**config.mk**
```make
export PLATFORM = asap7
export DESIGN_NAME = swap_mem_sequencer
export DESIGN_NICKNAME = d
export VERILOG_FILES = /design/src/rtl/swap_mem_sequencer.sv
export SDC_FILE = /design/constraint.sdc
export NUM_CORES = 1
export LEC_CHECK = 0
export ABC_AREA = 1
export BUFFER_PORTS_ARGS = -buffer_cell BUFx2_ASAP7_75t_R
export CAP_MARGIN = 0
export CORE_MARGIN = 0.5
export CORE_UTILIZATION = 35
export CORNER = BC
export CTS_BUF_LIST = BUFx16f_ASAP7_75t_R
export CTS_CLUSTER_SIZE = 24
export DETAILED_ROUTE_END_ITERATION = 10
export PLACE_DENSITY = 0.7
export SLEW_MARGIN = 0
export SYNTH_ARGS = -nofsm -noshare
export SYNTH_HDL_FRONTEND = slang
export SYNTH_SLANG_ARGS = --single-unit
```
**constraint.sdc**
```tcl
# times in ps, capacitances in fF
create_clock -name clk -period 300 [get_ports clk]
set_input_delay 90 -clock clk [delete_from_list [all_inputs] [get_ports clk]]
set_output_delay 90 -clock clk [all_outputs]
set_load 1 [all_outputs]
```
**src/rtl/swap_mem_sequencer.sv**
```systemverilog
// Locked read-then-write sequencer for ARM SWP/SWPB: reads the old memory value,
// writes the register value under a continuous bus lock, and returns the old value.
module swap_mem_sequencer #(
   parameter int ADDR_WIDTH = 32,
   parameter int DATA_WIDTH = 32
) (
   input  logic                  clk,
   input  logic                  reset,
   input  logic                  start,
   input  logic                  byte_en,
   input  logic [ADDR_WIDTH-1:0] addr,
   input  logic [DATA_WIDTH-1:0] wdata,
   output logic                  busy,
   output logic                  done,
   output logic [DATA_WIDTH-1:0] rdata_out,
   output logic [ADDR_WIDTH-1:0] mem_addr,
   output logic                  mem_re,
   output logic                  mem_we,
   output logic [3:0]            mem_be,
   output logic [DATA_WIDTH-1:0] mem_wdata,
   output logic                  mem_lock,
   input  logic [DATA_WIDTH-1:0] mem_rdata,
   input  logic                  mem_ready
);

   localparam logic [1:0] IDLE  = 2'd0;
   localparam logic [1:0] READ  = 2'd1;
   localparam logic [1:0] WRITE = 2'd2;
   localparam logic [1:0] DONE  = 2'd3;

   logic [1:0]            state_q, state_d;
   logic [ADDR_WIDTH-1:0] addr_q, addr_d;
   logic [DATA_WIDTH-1:0] wdata_q, wdata_d;
   logic [DATA_WIDTH-1:0] rdata_q, rdata_d;
   logic                  byte_q, byte_d;
   logic [1:0]            lane;
   logic [7:0]            rd_byte;
   logic                  in_access;

   assign lane      = addr_q[1:0];
   assign in_access = (state_q == READ) || (state_q == WRITE);

   // Little-endian lane select: lane 0 is bits 7:0
   always_comb begin
      rd_byte = mem_rdata[7:0];
      case (lane)
         2'd0:    rd_byte = mem_rdata[7:0];
         2'd1:    rd_byte = mem_rdata[15:8];
         2'd2:    rd_byte = mem_rdata[23:16];
         2'd3:    rd_byte = mem_rdata[31:24];
         default: rd_byte = mem_rdata[7:0];
      endcase
   end

   always_comb begin
      state_d = state_q;
      addr_d  = addr_q;
      wdata_d = wdata_q;
      byte_d  = byte_q;
      rdata_d = rdata_q;
      case (state_q)
         IDLE: begin
            if (start) begin
               addr_d  = addr;
               wdata_d = wdata;
               byte_d  = byte_en;
               state_d = READ;
            end
         end
         READ: begin
            if (mem_ready) begin
               rdata_d = byte_q ? {{(DATA_WIDTH-8){1'b0}}, rd_byte} : mem_rdata;
               state_d = WRITE;
            end
         end
         WRITE: begin
            if (mem_ready) begin
               state_d = DONE;
            end
         end
         DONE: begin
            state_d = IDLE;
         end
         default: begin
            state_d = IDLE;
         end
      endcase
   end

   always_ff @(posedge clk or posedge reset) begin
      if (reset) begin
         state_q <= IDLE;
         addr_q  <= '0;
         wdata_q <= '0;
         rdata_q <= '0;
         byte_q  <= 1'b0;
      end else begin
         state_q <= state_d;
         addr_q  <= addr_d;
         wdata_q <= wdata_d;
         rdata_q <= rdata_d;
         byte_q  <= byte_d;
      end
   end

   // Outputs decode straight from the state flop so reset clears them without a clock
   always_comb begin
      busy      = (state_q != IDLE);
      done      = (state_q == DONE);
      rdata_out = rdata_q;
      mem_re    = (state_q == READ);
      mem_we    = (state_q == WRITE);
      mem_lock  = in_access;
      mem_addr  = in_access ? addr_q : '0;
      mem_be    = 4'b0000;
      mem_wdata = '0;
      if (state_q == WRITE) begin
         if (byte_q) begin
            mem_be    = 4'b0001 << lane;
            mem_wdata = {(DATA_WIDTH/8){wdata_q[7:0]}};
         end else begin
            mem_be    = 4'b1111;
            mem_wdata = wdata_q;
         end
      end
   end

endmodule

```
Word level (Yosys, flattened, before mapping)
Cells that the tools add are included.
W data, S select, Z words.
{ "totals": {"wordCells": 33, "out_inout_bits": 105, "input_bits": 101, "register_bits": 99} }
{ "classes": {"mux": 11, "shifts": 1, "n_eq_ne": 9, "n_reduce_logical": 7} }
{ "ops": {"columns": ["cell", "n"], "rows": [
  ["$mux W32", 4],
  ["$pmux W8 S4", 1],
  ["$eq A2 B2 Y1 const B", 4],
  ["$mux W4", 2],
  ["$pmux W2 S4", 1],
  ["$mux W2", 3],
  ["$eq A2 B1 Y1 const B", 2],
  ["$logic_not A2 Y1", 2],
  ["$ne A2 B1 Y1 const B", 2],
  ["$reduce_and A2 Y1", 2],
  ["$shl A1 B2 Y4 const A", 1],
  ["$reduce_and A3 Y1", 1],
  ["$ne A2 B2 Y1 const B", 1],
  ["$reduce_bool A2 Y1", 1],
  ["$logic_or A1 B1 Y1", 1]
]} }

Logic depth before layout (Yosys ltp)
Gate-level depths: netlist of run 1.
{ "depth": {"depth_word": 3, "depth_mapped": 8, "mapped_depth_nobuf": 5} }

Least setup slack after synthesis of run 1
OpenSTA, ideal clock, no wires.
{ "synth_timing": {"kind": "reg-to-output", "startpoint": "register state_q[0]", "endpoint": "output port mem_wdata[22]", "arrival_time_ps": 151.0, "path_buffers": 2, "stages_incl_launch_ff": 7, "path_slack_ps": 59.0, "required_time_ps": 210.0, "path_cell_list": "DFFASRHQNx1 > INVx1 > NOR2x2 > INVx1 > BUFx3 > BUFx4f > AOI21x1"} }
{ "synth_via": {"elab_chain_cells": 2} }
{ "synth_rtl": {"columns": ["element", "line_no", "source"], "rows": [
  ["start, declared", "31", "logic [1:0] state_q, state_d;"],
  ["start signal, assigned", "98", "state_q <= state_d;"],
  ["$eq A2 B2 Y1", null, null],
  ["named net mem_we", "18", "output logic mem_we,"],
  ["$mux W32", "117", "if (state_q == WRITE) begin"],
  ["end, declared", "20", "output logic [DATA_WIDTH-1:0] mem_wdata,"]
]} }
The timed path passes the listed nets, and every way through them passes these cells.

Final worst setup path of run 1
{ "layout_timing": {"startpoint": "register state_q[0]", "endpoint": "output port mem_addr[14]"} }
{ "layout_via": {"elab_chain_cells": 3, "word_cells_on_any_way": 4, "cone_classes": "eq/ne: 2; mux: 1; reduce/logical: 1"} }
{ "layout_rtl": {"columns": ["element", "line_no", "source"], "rows": [
  ["$eq A2 B1 Y1 or $eq A2 B2 Y1 (tied branches)", "41", "assign in_access = (state_q == READ) || (state_q == WRITE);"],
  ["$logic_or A1 B1 Y1 (*)", "41", null],
  ["$mux W32 (*)", "114", "mem_addr = in_access ? addr_q : '0;"],
  ["end, declared", "16", "output logic [ADDR_WIDTH-1:0] mem_addr,"]
]} }
Every way passes the cells marked *; elsewhere a longest branch is shown, timed or not.

==> flow_summary.yaml, run 1 <==
worst_setup_path:
  crit_required_ps: 210
  crit_fanout: 23
  arrival_ps: 198
  crit_path_frequent_cell: "NOR2x2"
  path_cells: "BUFx3 -> NOR2x2 -> NOR2x2 -> BUFx6f -> NOR2x1 -> BUFx2"
  setup.worst_path.class: "register to primary output"
  start_kind: "register"
  slowest_delay_ps: 42
  startpoint: "state_q[0]"
  crit_path_top_delay_cell: "DFFASRHQNx1"
  reg2reg_from: "state_q[1]"
  endpoint_kind: "primary output"
route:
  drtAntennaViolNets: 0
  drc: 0
  wl_um: 1800
  drtIter0Drc: 104
  vias: 5917
  avgViaCountPerCell: 5.97
  wl_per_cell_um: 1.82
  drt_pass1_iterations: 4
placed_design:
  io_buffers: 205
  gp_congestion: 0.554
  dp_hpwl_um: 1400
clock_tree:
  holdBufCountCts: 0
  htree_levels: 3
  path_clk_slew_ps: 11
  post-cts-setup-buffer-count: 2
  cts-root-buf: "BUFx16f"
  cts_tree: "built"
  clock_latency_ps: 38
  cts_resized: 0
  clockBufferDepth: 2
  cts.sinks: 99
  cts_buffers: 9
cells_and_area:
  fill_cells: 1255
  finish.utilization: 0.459
  final_cell_mix: "BUFx2, NOR2x1, DFFASRHQNx1, TIEHIx1, AO21x1"
  regArea_um2: 37.5
  antennaDiodeCount: 0
  syn2layout_area_growth_pct: 29.6
  multi_input_area_um2: 36.5
  final_common_cell: "BUFx2"
  drive_gt1_frac: 0.346
  nNetsFinal: 975
sta:
  max-slew-margin-rel: 0.679
  slew_viol_final: 0
  setup_viol: 0
  hold_viol: 0
  fmax_mhz: 3480
  finalClockSkew_ps: 3.12
  tns_ps: 0
  worst_slew_pin_slew_ps: 103
  rsz0062_at_grt: "false"
  post-route-period-util: 0.959
  period_needed_ps: 288
die:
  core_um2: 229
  die_height_um: 16.2
  initial_core_util: 0.354
  die_area_um2: 263
  die_w_um: 16.2
  io-pin-count: 206
  row_count: 56
global_route:
  gr-max-usage-layer: "M2"
  grt_use_m3: 0.160
  grt_pass1_wl_um: 2780
  grt_usage: 0.0840
  grtUsagem4: 0.0420
  grt_max_degree: 45
  first_global_vias: 5493
  grt-ovfl-total: 0
  grt_use_m2: 0.183
power_and_ir_drop:
  powerDensity_nw_per_um2: 29800
  worst_ir_drop_vdd_v: 0.00764
  leakage_nw: 50.7
synth:
  syn_area_um2: 81.2
  syn_inst: 578
  ys_warn_count: 1
  syn_area_per_cell_um2: 0.140
  synthDistinctLibCells: 22
  synth-seq-cells: 99
  ys_seq_area_frac: 0.462
worst_hold_path:
  hp-class: "register to register"
  worstHoldStart: "rdata_out[13]"
run_status:
  status: "finished, final reports clean"
run:
  maxCapViolCount: 0
stage by stage:
step	cells	power (W)	area, um^2	setup slack, ps	hold slack (ps)
6_report	991	0.00314	105	12.3	49.7
2_1_floorplan	676	0.00231	85.5	28.4	49.9
3_5_place_dp	973	0.00264	101	38.4	49.6
5_1_grt	991	0.00326	105	6.99	50.3
3_3_place_gp	973	0.00264	101	42.1	49.4
4_1_cts	991	0.00316	105	13.5	50.1
path summary, 6_finish.rpt:
check / endpoint / cells past startpoint / slack [ps]
worst max-delay path: mem_addr[14] / 6 / 12
worst max register to register: addr_q[28] / 6 / 90
max in group asynchronous: rdata_out[31] / 3 / 162
worst min-delay path: rdata_out[13] / 2 / 50
worst min register to register: rdata_out[13] / 2 / 50
min in group asynchronous: addr_q[5] / 2 / 68
layer usage:
| layer | wire [um] | share of wire |
|---|---|---|
| M5 | 85 | 0.047 |
| M4 | 231 | 0.13 |
| M7 | 0 | 0 |
| M6 | 0 | 0 |
| M3 | 829 | 0.46 |
| M2 | 658 | 0.36 |
registers in the layout, summed over array words and instances (netlist names):
| register | count |
|---|---|
| byte_q | 1 |
| rdata_out | 32 |
| wdata_q | 32 |
| state_q | 2 |
| addr_q | 32 |
worst max-delay path: cells and delay by family (launching register included):
family	cells	cell delay, ps
buffers and inverters	3	60
DFF	1	42
and+or+nand+nor	3	43
synthesized netlist by cell type, drive strengths merged:
library cell    n  area (um^2)
AND3           10        0.875
AO21           89         8.14
AOI21          28         3.27
BUF            40         4.69
DFFASRHQN      99         37.5
INV            57         2.57
NAND2          61         5.69
NAND3           8         1.28
NOR2          135         12.0
OA21            1        0.102
OAI21          25         2.92
OR2            24         2.10
TIEHI           1       0.0437
layout make-up:
cell class | instances | share of cell area
Inverter | 57 | 0.0245
Multi-Input combinational cell | 381 | 0.346
Timing Repair Buffer | 227 | 0.165
Clock inverter | 7 | 0.00804
Tap cell | 112 | 0.0310
Tie cell | 99 | 0.0411
Sequential cell | 99 | 0.357
Clock buffer | 9 | 0.0274
logic make-up (layout without fill, tap and decap cells):
family,after synthesis,in the layout,synth area share
AOI/OAI and AO/OA,143,143,0.178
buffers and inverters,97,300,0.0894
DFF,99,99,0.462
other,1,99,0.000539
and+or+nand+nor,238,238,0.270
where the power goes:
group	internal (W)	switching [W]
Combinational	0.000746	0.000886
Sequential	0.000841	0.000160
Clock	0.000288	0.000217
Note: power is estimated with default switching activity, not from simulation.
==> run 2, diff against run 1 <==
Settings changed: MAX_ROUTING_LAYER set to M5.
==> run 2 against run 1 <==
First-iteration DRC count increased by 0.96%; final cell count did not move; power up 0.31%; sequential power is essentially flat; sequential share of layout area decreased by 0.079 points; clock power increased by 2%; register-to-register slack lost 4 ps.
==> flow_summary.yaml, run 2 (synthesized netlist as in run 1, its figures left out) <==
worst_setup_path:
  slowest_delay_ps: 42
  reg2reg_to: "addr_q[28]"
  path_cells: "INVx1 -> BUFx3 -> NAND2x1 -> AOI21x1 -> BUFx2"
  crit_fanout: 34
  rr_worst_depth: 6
  crit_required_ps: 210
  ff2ff_setup_slack_ps: 86
  crit_path_top_delay_cell: "DFFASRHQNx1"
  start_kind: "register"
  arrival_ps: 196
  setup.worst_path.class: "register to primary output"
  endpoint_kind: "primary output"
  reg2reg_from: "state_q[1]"
die:
  die_height_um: 16.2
  die_area_um2: 263
  core_um2: 229
  row_count: 56
  io-pin-count: 206
  initial_core_util: 0.354
  die_w_um: 16.2
run_status:
  status: "finished, final reports clean"
sta:
  max-slew-margin-rel: 0.672
  setup_viol: 0
  fin_hold_ws_ps: 50.0
  fmax_mhz: 3490
  hold_viol: 0
  finalClockSkew_ps: 3.26
  post-route-period-util: 0.954
  period_needed_ps: 286
  worst_slew_pin_slew_ps: 105
  slew_viol_final: 0
  rsz0062_at_grt: "false"
  tns_ps: 0
run:
  maxCapViolCount: 0
route:
  drc: 0
  drt_pass1_iterations: 3
  drtIter0Drc: 105
  vias: 5944
  wl_m2_um: 697
  top_layer: "M5"
  drtAntennaViolNets: 0
  avgViaCountPerCell: 6.00
  dr_wl_m4_um: 215
  wl_um: 1820
  wl_m3_um: 818
  wl_per_cell_um: 1.83
clock_tree:
  htree_levels: 3
  cts_buffers: 9
  cts.sinks: 99
  cts-root-buf: "BUFx16f"
  cts_tree: "built"
  path_clk_slew_ps: 10
  clockBufferDepth: 2
  clock_latency_ps: 39
  cts_resized: 0
worst_hold_path:
  hold_path_end: "rdata_out[7]"
  worstHoldStart: "rdata_out[7]"
  hp-class: "register to register"
  hold_depth: 3
global_route:
  grt_pass1_wl_um: 2820
  grt-ovfl-total: 0
  first_global_vias: 5527
  grt_max_degree: 45
  grt_usage: 0.111
cells_and_area:
  drive_gt1_frac: 0.347
  syn2layout_area_growth_pct: 29.9
  final_common_cell: "BUFx2"
  nNetsFinal: 975
  final_cell_mix: "BUFx2, NOR2x1, DFFASRHQNx1, TIEHIx1, AO21x1"
  finish.utilization: 0.460
  antennaDiodeCount: 0
  stdcell_area_um2: 105
  fill_cells: 1204
placed_design:
  io_buffers: 205
  placed_area_um2: 101
  dp_hpwl_um: 1400
  gp_congestion: 0.592
power_and_ir_drop:
  powerDensity_nw_per_um2: 29800
  worst_ir_drop_vdd_v: 0.00678
  leakage_nw: 50.7
  p_total_w: 0.00315
-- run 2: metal layers --
metal	vias up	track usage
M1	2293	-
M2	3154	0.201
M3	387	0.154
M4	110	0.0386
M5	0	0.0277
M6	0	-
M7	-	-
-- run 2: cell type report --
cell class	count	area, um^2	share of cell area
flip-flops and latches	99	37.5	0.356
multi-input cells	381	36.5	0.346
repair buffers	227	17.3	0.164
tie cells	99	4.33	0.0411
well taps	112	3.27	0.0310
clock buffers	9	2.89	0.0274
inverters	57	2.58	0.0245
clock inverters	7	1.08	0.0102
-- run 2: critical path, delay by kind of cell (launching register included) --
family | cells | cell delay [ps]
AOI/OAI and AO/OA | 1 | 14
DFF | 1 | 42
buffers and inverters | 3 | 58
and+or+nand+nor | 1 | 37
-- run 2: worst max-delay path by stage --
| stage | startpoint | end | slack [ps] | cells after the start |
|---|---|---|---|---|
| 5_1_grt | state_q[0] | mem_addr[14] | 7 | 6 |
| 6_report | byte_q | mem_wdata[26] | 14 | 5 |
| 3_5_place_dp | state_q[1] | mem_addr[26] | 39 | 6 |
| 2_1_floorplan | reset | addr_q[0] | 28 | 1 |
| 4_1_cts | byte_q | mem_wdata[22] | 14 | 5 |
| 3_3_place_gp | state_q[1] | mem_addr[12] | 42 | 6 |
-- run 2: power breakdown --
| part | internal [W] | switching [W] | leakage (nW) |
|---|---|---|---|
| Clock | 0.000290 | 0.000222 | 3.49 |
| Sequential | 0.000841 | 0.000160 | 11.2 |
| Combinational | 0.000746 | 0.000889 | 36.0 |
| Total | 0.00188 | 0.00127 | 50.7 |
-- run 2: repair_timing --
item                       CTS  global route
setup endpoints to repair   41             0
hold buffers                 0             0
setup buffers                2             0
-- run 2: through the flow --
| stage | setup WS [ps] | instances |
|---|---|---|
| after detailed placement | 39.3 | 973 |
| after floorplan | 28.4 | 676 |
| after CTS | 14.0 | 991 |
| after global placement | 42.2 | 973 |
| final | 13.8 | 991 |
| after global routing | 6.92 | 991 |
==> run 3, diff against run 2 <==
--- a/constraint.sdc
+++ b/constraint.sdc
@@ -4,2 +4,2 @@
 set_output_delay 90 -clock clk [all_outputs]
-set_load 1 [all_outputs]
+set_load 5 [all_outputs]
==> run 3 against run 2 <==
Clock skew shrank 1.1 ps; worst setup slack got worse by 6.0 ps; critical endpoint is now mem_wdata[27]; final area grew 0.75%; largest power group unchanged.
==> flow_summary.yaml, run 3 (synthesized netlist as in run 1, its figures left out) <==
power_and_ir_drop:
  p_total_w: 0.00350
  worst_ir_drop_vdd_v: 0.00952
  powerDensity_nw_per_um2: 33000
  leakage_nw: 51.1
die:
  die_height_um: 16.2
  die_area_um2: 263
  core_um2: 229
  die_w_um: 16.2
  row_count: 56
  io-pin-count: 206
  initial_core_util: 0.354
sta:
  fmax_mhz: 3420
  rsz0062_at_grt: "true"
  worst_slew_pin_slew_ps: 100
  period_needed_ps: 292
  slew_viol_final: 0
  finalClockSkew_ps: 2.15
  post-route-period-util: 0.974
  hold_viol: 0
  setup_viol: 0
  max-slew-margin-rel: 0.686
placed_design:
  dp_hpwl_um: 1430
  gp_congestion: 0.591
  io_buffers: 205
worst_setup_path:
  crit_fanout: 34
  start_kind: "register"
  slowest_delay_ps: 42
  arrival_ps: 202
  setup.worst_path.class: "register to primary output"
  crit_path_top_delay_cell: "DFFASRHQNx1"
  endpoint_kind: "primary output"
  reg2reg_from: "state_q[0]"
  startpoint: "byte_q"
  crit_required_ps: 210
  path_cells: "INVx1 -> BUFx3 -> NAND2x1 -> AOI21x1 -> BUFx2"
clock_tree:
  clock_latency_ps: 38
  clockBufferDepth: 2
  path_clk_slew_ps: 11
  cts_buffers: 9
  holdBufCountCts: 0
  cts_tree: "built"
  cts-root-buf: "BUFx16f"
  htree_levels: 3
  cts.sinks: 99
global_route:
  grt_max_degree: 43
  first_global_vias: 5456
  grt_usage: 0.111
  grt_pass1_wl_um: 2800
  grt-ovfl-total: 0
cells_and_area:
  final_cell_mix: "BUFx2, NOR2x1, DFFASRHQNx1, TIEHIx1, AO21x1"
  final_common_cell: "BUFx2"
  nNetsFinal: 976
  fill_cells: 1219
  syn2layout_area_growth_pct: 30.9
  finish.utilization: 0.463
  antennaDiodeCount: 0
  drive_gt1_frac: 0.350
route:
  drc: 0
  wl_um: 1840
  avgViaCountPerCell: 5.94
  drt_pass1_iterations: 3
  drtAntennaViolNets: 0
  vias: 5896
  drtIter0Drc: 192
  wl_per_cell_um: 1.86
worst_hold_path:
  hp-class: "register to register"
  worstHoldStart: "rdata_out[13]"
run_status:
  status: "finished, final reports clean"
run:
  maxCapViolCount: 0
run 3: stage by stage:
step           cells  cell area [um^2]  setup TNS [ps]  hold slack, ps  setup slack, ps
2_1_floorplan    676              85.5               0            50.0             28.4
3_3_place_gp     973               101               0            49.4             36.4
3_5_place_dp     973               101               0            49.6             34.1
4_1_cts          990               106               0            50.1             1.34
5_1_grt          992               106          -0.227            50.3           -0.227
6_report         992               106               0            49.6             7.84
run 3: layout make-up:
cell class / count / area, um^2 / share of cell area
Sequential cell: 99 / 37.5 / 0.353
Clock inverter: 7 / 1.60 / 0.0151
Tap cell: 112 / 3.27 / 0.0307
Timing Repair Buffer: 228 / 17.5 / 0.165
Clock buffer: 9 / 2.89 / 0.0272
Tie cell: 99 / 4.33 / 0.0408
Multi-Input combinational cell: 381 / 36.6 / 0.344
Inverter: 57 / 2.58 / 0.0243
run 3: worst max-delay path, delay by kind of cell (launching register included):
| family | cells | cell delay (ps) |
|---|---|---|
| flops | 1 | 42 |
| compound gates | 1 | 13 |
| buf+inv | 3 | 65 |
| simple gates | 1 | 38 |
run 3: timing repair:
item | CTS | global route
resized for setup | 2 | 2
setup buffers | 1 | 2
setup endpoints to repair | 60 | 55
run 3: power by group:
group | switching [W] | internal [W] | total [W] | leakage (nW)
Sequential | 0.000162 | 0.000841 | 0.00100 | 11.2
Combinational | 0.00122 | 0.000760 | 0.00198 | 36.3
Clock | 0.000231 | 0.000294 | 0.000525 | 3.59
run 3: final timing paths:
path                            endpoint  slack, ps  depth (start not counted)
min                        rdata_out[13]         50                          2
max in group asynchronous    wdata_q[26]        161                          3
min in group asynchronous      addr_q[9]         66                          2
min reg2reg                rdata_out[13]         50                          2
max reg2reg                   wdata_q[5]         86                          5
max                        mem_wdata[27]          8                          5
run 3: per-layer routing:
layer	up-vias	part of all wire	wire length (um)	GRT usage
M7	-	0	0	-
M6	0	0	0	-
M5	0	0.053	97	0.0319
M4	110	0.12	229	0.0407
M3	395	0.46	847	0.159
M2	3096	0.36	669	0.190
M1	2295	-	-	-
